### config.mk
export PLATFORM = ihp-sg13g2
export DESIGN_NAME = snake_dir_decoder_flat
export DESIGN_NICKNAME = d
export VERILOG_FILES = /design/src/rtl/snake_dir_decoder_pkg.sv /design/src/rtl/snake_dir_decoder_if.sv /design/src/rtl/snake_dir_decoder_ps2_key_fsm.sv /design/src/rtl/snake_dir_decoder.sv /design/src/flat_wrapper.sv
export SDC_FILE = /design/constraint.sdc
export NUM_CORES = 1
export LEC_CHECK = 0
export BUFFER_PORTS_ARGS = -buffer_cell sg13g2_buf_4
export CORE_UTILIZATION = 29
export CTS_BUF_LIST = sg13g2_buf_4
export CTS_CLUSTER_SIZE = 5
export DETAILED_ROUTE_END_ITERATION = 12
export HOLD_SLACK_MARGIN = 0.12
export PLACE_DENSITY = 0.52
export SYNTH_ARGS = -nofsm -noshare
export SYNTH_HDL_FRONTEND = slang
export SYNTH_HIERARCHICAL = 1
export SYNTH_SLANG_ARGS = --single-unit
### constraint.sdc
create_clock -name clk -period 1.2 [get_ports clk]
set_clock_uncertainty 0.15 [all_clocks]
set_input_delay 0.06 -clock clk [delete_from_list [all_inputs] [get_ports clk]]
set_output_delay 0.06 -clock clk [all_outputs]
set_load 0.03 [all_outputs]
### src/rtl/snake_dir_decoder_pkg.sv
// rtl/snake_dir_decoder_pkg.sv - direction codes, scan codes and decode helpers
package snake_dir_decoder_pkg;

    typedef enum logic [1:0] {
        ST_IDLE    = 2'd0,
        ST_EXT     = 2'd1,
        ST_BRK     = 2'd2,
        ST_EXT_BRK = 2'd3
    } key_state_e;

    localparam logic [2:0] DIR_NONE  = 3'd0;
    localparam logic [2:0] DIR_UP    = 3'd1;
    localparam logic [2:0] DIR_DOWN  = 3'd2;
    localparam logic [2:0] DIR_LEFT  = 3'd3;
    localparam logic [2:0] DIR_RIGHT = 3'd4;

    localparam logic [7:0] SC_E0        = 8'hE0;
    localparam logic [7:0] SC_F0        = 8'hF0;
    localparam logic [7:0] SC_W         = 8'h1D;
    localparam logic [7:0] SC_S         = 8'h1B;
    localparam logic [7:0] SC_A         = 8'h1C;
    localparam logic [7:0] SC_D         = 8'h23;
    localparam logic [7:0] SC_SPACE     = 8'h29;
    localparam logic [7:0] SC_UP_EXT    = 8'h75;
    localparam logic [7:0] SC_DOWN_EXT  = 8'h72;
    localparam logic [7:0] SC_LEFT_EXT  = 8'h6B;
    localparam logic [7:0] SC_RIGHT_EXT = 8'h74;

    function automatic logic [2:0] dir_opposite(input logic [2:0] d);
        case (d)
            DIR_UP:    return DIR_DOWN;
            DIR_DOWN:  return DIR_UP;
            DIR_LEFT:  return DIR_RIGHT;
            DIR_RIGHT: return DIR_LEFT;
            default:   return DIR_NONE;
        endcase
    endfunction

    function automatic logic [2:0] decode_plain(input logic [7:0] b);
        case (b)
            SC_W:    return DIR_UP;
            SC_S:    return DIR_DOWN;
            SC_A:    return DIR_LEFT;
            SC_D:    return DIR_RIGHT;
            default: return DIR_NONE;
        endcase
    endfunction

    function automatic logic [2:0] decode_ext(input logic [7:0] b);
        case (b)
            SC_UP_EXT:    return DIR_UP;
            SC_DOWN_EXT:  return DIR_DOWN;
            SC_LEFT_EXT:  return DIR_LEFT;
            SC_RIGHT_EXT: return DIR_RIGHT;
            default:      return DIR_NONE;
        endcase
    endfunction

endpackage

### src/rtl/snake_dir_decoder_if.sv
// rtl/snake_dir_decoder_if.sv - scan-code byte handshake between PS/2 receiver and decoder
interface snake_dir_decoder_if;
    logic [7:0] data_in;
    logic       data_valid;
    logic       data_ack;

    modport master (output data_in, output data_valid, input data_ack);
    modport slave  (input data_in, input data_valid, output data_ack);
endinterface

### src/rtl/snake_dir_decoder_ps2_key_fsm.sv
// rtl/snake_dir_decoder_ps2_key_fsm.sv - byte handshake and set-2 prefix FSM
module ps2_key_fsm
    import snake_dir_decoder_pkg::*;
(
    input  logic       clk,
    input  logic       rst_n,
    input  logic [7:0] data_in,
    input  logic       data_valid,
    output logic       data_ack,
    output logic [2:0] key_req,
    output logic       space_make
);

    key_state_e state_q, state_d;
    logic       wait_low_q, wait_low_d;
    logic       data_ack_q, data_ack_d;
    logic       accept;

    // wait_low blocks a second accept while the receiver still holds data_valid
    assign accept   = data_valid && !wait_low_q;
    assign data_ack = data_ack_q;

    always_ff @(posedge clk or negedge rst_n) begin
        if (!rst_n) begin
            state_q    <= ST_IDLE;
            wait_low_q <= 1'b0;
            data_ack_q <= 1'b0;
        end else begin
            state_q    <= state_d;
            wait_low_q <= wait_low_d;
            data_ack_q <= data_ack_d;
        end
    end

    always_comb begin
        state_d    = state_q;
        wait_low_d = wait_low_q;
        data_ack_d = accept;
        if (accept) begin
            wait_low_d = 1'b1;
        end else if (!data_valid) begin
            wait_low_d = 1'b0;
        end
        if (accept) begin
            case (state_q)
                ST_IDLE: begin
                    if (data_in == SC_E0) begin
                        state_d = ST_EXT;
                    end else if (data_in == SC_F0) begin
                        state_d = ST_BRK;
                    end
                end
                ST_EXT: begin
                    if (data_in == SC_F0) begin
                        state_d = ST_EXT_BRK;
                    end else begin
                        state_d = ST_IDLE;
                    end
                end
                default: state_d = ST_IDLE;
            endcase
        end
    end

    // Requests are combinational so pending/pause update on the accept edge itself
    always_comb begin
        key_req    = DIR_NONE;
        space_make = 1'b0;
        if (accept) begin
            case (state_q)
                ST_IDLE: begin
                    key_req    = decode_plain(data_in);
                    space_make = (data_in == SC_SPACE);
                end
                ST_EXT:  key_req = decode_ext(data_in);
                default: key_req = DIR_NONE;
            endcase
        end
    end

endmodule

### src/rtl/snake_dir_decoder.sv
// rtl/snake_dir_decoder.sv - pending direction buffer, pause toggle and per-tick commit
module snake_dir_decoder
    import snake_dir_decoder_pkg::*;
(
    input  logic                       clk,
    input  logic                       rst_n,
    snake_dir_decoder_if.slave         rx,
    input  logic                       move_tick,
    output logic [2:0]                 direction,
    output logic                       dir_changed,
    output logic                       pause
);

    logic [2:0] key_req;
    logic       space_make;
    logic       ack_w;

    logic [2:0] pending_q, pending_d;
    logic [2:0] direction_q, direction_d;
    logic       pause_q, pause_d;
    logic       dir_changed_q, dir_changed_d;
    logic       tick_ok;

    ps2_key_fsm u_key_fsm (
        .clk        (clk),
        .rst_n      (rst_n),
        .data_in    (rx.data_in),
        .data_valid (rx.data_valid),
        .data_ack   (ack_w),
        .key_req    (key_req),
        .space_make (space_make)
    );

    assign rx.data_ack = ack_w;

    always_ff @(posedge clk or negedge rst_n) begin
        if (!rst_n) begin
            pending_q     <= DIR_NONE;
            direction_q   <= DIR_RIGHT;
            pause_q       <= 1'b0;
            dir_changed_q <= 1'b0;
        end else begin
            pending_q     <= pending_d;
            direction_q   <= direction_d;
            pause_q       <= pause_d;
            dir_changed_q <= dir_changed_d;
        end
    end

    // Tick sees the old pause; a same-edge request overrides the tick's clear
    assign tick_ok = move_tick && !pause_q;

    always_comb begin
        pending_d     = pending_q;
        direction_d   = direction_q;
        dir_changed_d = 1'b0;
        pause_d       = pause_q ^ space_make;
        if (tick_ok) begin
            pending_d = DIR_NONE;
            if ((pending_q != DIR_NONE) && (pending_q != direction_q) &&
                (pending_q != dir_opposite(direction_q))) begin
                direction_d   = pending_q;
                dir_changed_d = 1'b1;
            end
        end
        if (key_req != DIR_NONE) begin
            pending_d = key_req;
        end
    end

    assign direction   = direction_q;
    assign dir_changed = dir_changed_q;
    assign pause       = pause_q;

endmodule
### src/flat_wrapper.sv
// flat-port wrapper written by rule: the top's interface ports become plain ports
module snake_dir_decoder_flat import snake_dir_decoder_pkg::*;
  (clk, rst_n, move_tick, direction, dir_changed, pause, rx_data_in, rx_data_valid, rx_data_ack);
  snake_dir_decoder_if rx_i ();
  input  logic clk;
  input  logic rst_n;
  input  logic move_tick;
  output logic [2:0] direction;
  output logic dir_changed;
  output logic pause;
  input wire logic [$bits(rx_i.data_in)-1:0] rx_data_in;
  input wire logic [$bits(rx_i.data_valid)-1:0] rx_data_valid;
  output wire logic [$bits(rx_i.data_ack)-1:0] rx_data_ack;
  assign rx_i.data_in = rx_data_in;
  assign rx_i.data_valid = rx_data_valid;
  assign rx_data_ack = rx_i.data_ack;
  snake_dir_decoder u_core (.clk(clk), .rst_n(rst_n), .rx(rx_i), .move_tick(move_tick), .direction(direction), .dir_changed(dir_changed), .pause(pause));
endmodule
==> results.md <==
* Crit-path cells: buf_1 -> nor4_2 -> a221oi_1 -> o21ai_1 -> mux2_1
* Via count at 858
* Critical path class: flop to flop
* PwrDens at 388 nW/um^2
* Post-Synthesis Cells at 99
* Vias in the first global route at 869
* Transition time of the tightest slew-check pin at 0.204 ns
* Clk slew on worst S/H paths at 0.04 ns
* Fillers at 319
* Relative slew slack at 91.9%
* Total Routing Usage GR at 4.15%
* Critical-path top delay cell: dfrbpq_2
* Port Buffers at 17
* Chip Width at 107 microns
* Antenna Cells at 0
* RSZ-0062 raised after global routing: true
* Reg-to-Reg End: u_core/direction[1]$_DFFE_PN0P_
* Crit path time final at 1.22 ns
* Critical R2R Launch: u_core/direction[1]$_DFFE_PN0P_
* Vias per cell at 5.68
* Hold_sp: rx_data_in[0]
* Total power at 0.822 mW
* ANT nets after route at 0
* Synth-to-Final Area Change at 41.0%
* Tap Cells at 0
* Die Y-Extent at 107 microns
* Startpoint types: flop
* Worst path max stage delay at 0.22 ns
* Nets at 164
* Clk sinks at 12
* Post-synth cell types at 31
* Post-Syn Area at 1500 sq um
* Syn avg cell area at 15.2 sq um
* Final period util at 102%
* H-Tree Depth at 1
* Worst Hold Class: input port to flop
* CTS tree: done
* Final setup vio count at 1
* FP Rows at 18
* Post-synth net total at 111
* Post-DP HPWL at 2330 microns
* Max-Cap Viols at 0
* Failing checks: setup timing
* Endpoint type of the worst setup path: flop
* Iteration-0 DRC Markers at 54
* Max Root-Sink Buffers at 2
* Pre-CTS setup slack at -0.0169 ns
* Top cell type's share of synthesized area at 39.1%
* Congestion Overflow GR at 0
* First-pass GRT wire length at 5100 microns
* Worst hold path depth at 4
* Wirelength, routed at 3190 microns
* Yosys top cell by area: dfrbpq_1
* R2R depth at 5
* Max-fanout violation count at 0
* Register area at 597 sq um
* Multi-input logic area at 856 sq um
* Final-report hold violation count at 0
* VDD IR max at 0.906 mV
* CTS Root Cell: buf_4
* Reg2reg setup slack at -0.02 ns
* Crit-path max FO at 8
* Leak at 180 nW
* TritonCTS buffer count at 3
* Synth Register Bits at 12
* Fin util at 43.6%
* GP Congestion at 0.493
* Post-DR wirelength/cell at 21.1 microns
* Min-Delay Endpoint: u_core/pause$_DFF_PN0_
* Worst skew pair latency at 0.17 ns
* Die ar. at 11500 sq um
* DRC violations left at 0
* Worst EP required at 1.11 ns
* Critical path's top delay family: compound AO/OA/AOI/OAI gates
* Largest net degree at the start of global routing at 9
* Layout cell share with drive strength beyond 1 at 25.2%
* Post-synthesis sequential area ratio at 39.1%
* Peak Freq at 818 MHz
* Run status: finished with violations
* Core footprint at 4870 sq um
* Buffers & Inverters on Critical Path at 1
* Synth top area cells: dfrbpq_1, nor2b_1, nor4_2
* Final setup TNS at -0.0226 ns
* Drt pass-1 iters at 4
* Arrival time worst endpoint at 1.13 ns
* Initial antenna violation count at 0
* Num ports at 18
* Slew Limit Fails at 0
* Synth Warn # at 5
* Final worst setup slack at -0.0226 ns
* Initial core utilization at 30.9%
[layout make-up]
class	instances	share of cell area, %
clock inverter	1	0.257
timing repair buffer	51	27.3
multi-input combinational	77	40.4
inverter	7	1.88
clock buffer	3	2.05
sequential	12	28.1
[flip-flops by register name, indices dropped and copies added, names as in the netlist]
signal,flops
u_core/pause,1
u_core/u_key_fsm/wait_low_q,1
u_core/u_key_fsm/state_q,2
u_core/u_key_fsm/data_ack,1
u_core/dir_changed,1
u_core/pending_q,3
u_core/direction,3
[worst min-delay path: stages]
cell,delay (ns)
buf_4,0.07
nor2b_1,0.08
and4_1,0.10
xor2_1,0.05
[synth_stat cells]
library cell  instances
or3_2                 1
or4_1                 1
buf_1                 1
buf_2                 1
o21ai_1               7
nor3_1                2
nor4_2                4
nand2b_2              1
buf_8                 1
and4_1                2
a21o_1                2
or2_1                 2
or3_1                 1
nor2b_1              14
a221oi_1              1
a21oi_1               2
mux2_1                2
nor4_1                2
nor2_1                5
nor3_2                1
xor2_1                3
xnor2_1               1
dfrbpq_1             12
and2_1                1
nand4_1               1
inv_1                 7
a22oi_1               3
nand3_1               7
nand2_1               6
nand2b_1              3
nand3b_1              2
[logic make-up (layout without fill, tap and decap cells)]
group | after synthesis | in the layout | synth area share, %
AND/OR/NAND/NOR | 56 | 56 | 39.2
AO/OA/AOI/OAI | 15 | 15 | 10.2
flip-flops | 12 | 12 | 39.1
buffers and inverters | 10 | 62 | 5.19
multiplexers | 2 | 2 | 2.41
XOR/XNOR | 4 | 4 | 3.86
[placed cells by master, fill, tap and decap left out, types with 3 or more instances in the layout]
| cell type | netlist | final |
|---|---|---|
| buf_4 | 0 | 20 |
| dfrbpq_2 | 0 | 5 |
| o21ai_1 | 7 | 7 |
| nand2b_1 | 3 | 3 |
| nor2_1 | 5 | 4 |
| nor4_2 | 4 | 5 |
| dfrbpq_1 | 12 | 7 |
| nand3_1 | 7 | 7 |
| a22oi_1 | 3 | 3 |
| nand2_1 | 6 | 6 |
| dlygate4sd3_1 | 0 | 9 |
| buf_1 | 1 | 23 |
| nor2b_1 | 14 | 13 |
| xor2_1 | 3 | 3 |
| inv_1 | 7 | 7 |
[how the worst max path moves through the flow]
stage	start	to	slack (ns)	cells past startpoint
6_report	u_core/direction[1]$_DFFE_PN0P_	u_core/direction[1]$_DFFE_PN0P_	-0.02	5
5_1_grt	u_core/direction[1]$_DFFE_PN0P_	u_core/direction[1]$_DFFE_PN0P_	-0.11	5
3_5_place_dp	u_core/u_key_fsm/state_q[0]$_DFFE_PN0P_	u_core/pending_q[2]$_DFFE_PN0P_	-0.02	6
3_3_place_gp	u_core/u_key_fsm/state_q[0]$_DFFE_PN0P_	u_core/pending_q[2]$_DFFE_PN0P_	-0.007	6
2_1_floorplan	u_core/direction[0]$_DFFE_PN0P_	u_core/direction[1]$_DFFE_PN0P_	0.007	5
4_1_cts	u_core/direction[0]$_DFFE_PN0P_	u_core/direction[1]$_DFFE_PN0P_	0.002	5
[stage by stage]
stage	hold slack [ns]	instance area [sq um]	cells
final	0.0656	2120	151
after CTS	-0.0149	1980	139
after floorplan	-0.00714	1510	99
after global placement	0.00852	1830	129
after detailed placement	0.00895	1830	129
after global routing	0.0779	2120	151
[metal layers]
metal	global-route usage, %	wire length, microns
Metal5	0	0
Metal4	0	130
Metal3	6.19	1340
Metal2	11.0	1710
[power breakdown]
part | switching [mW] | total, mW | internal, mW
combinational | 0.0402 | 0.0983 | 0.0581
sequential | 0.00292 | 0.544 | 0.541
clock | 0.0851 | 0.180 | 0.0945
[repair_timing]
item / CTS / global route
endpoints found under the setup margin: 4 / 7
setup buffers: 1 / 8
pin swaps: 2 / 6
hold buffers: 5 / 4
hold endpoints to repair: 14 / 6
resized for setup: 2 / 7
(Power assumes the default switching activity.)
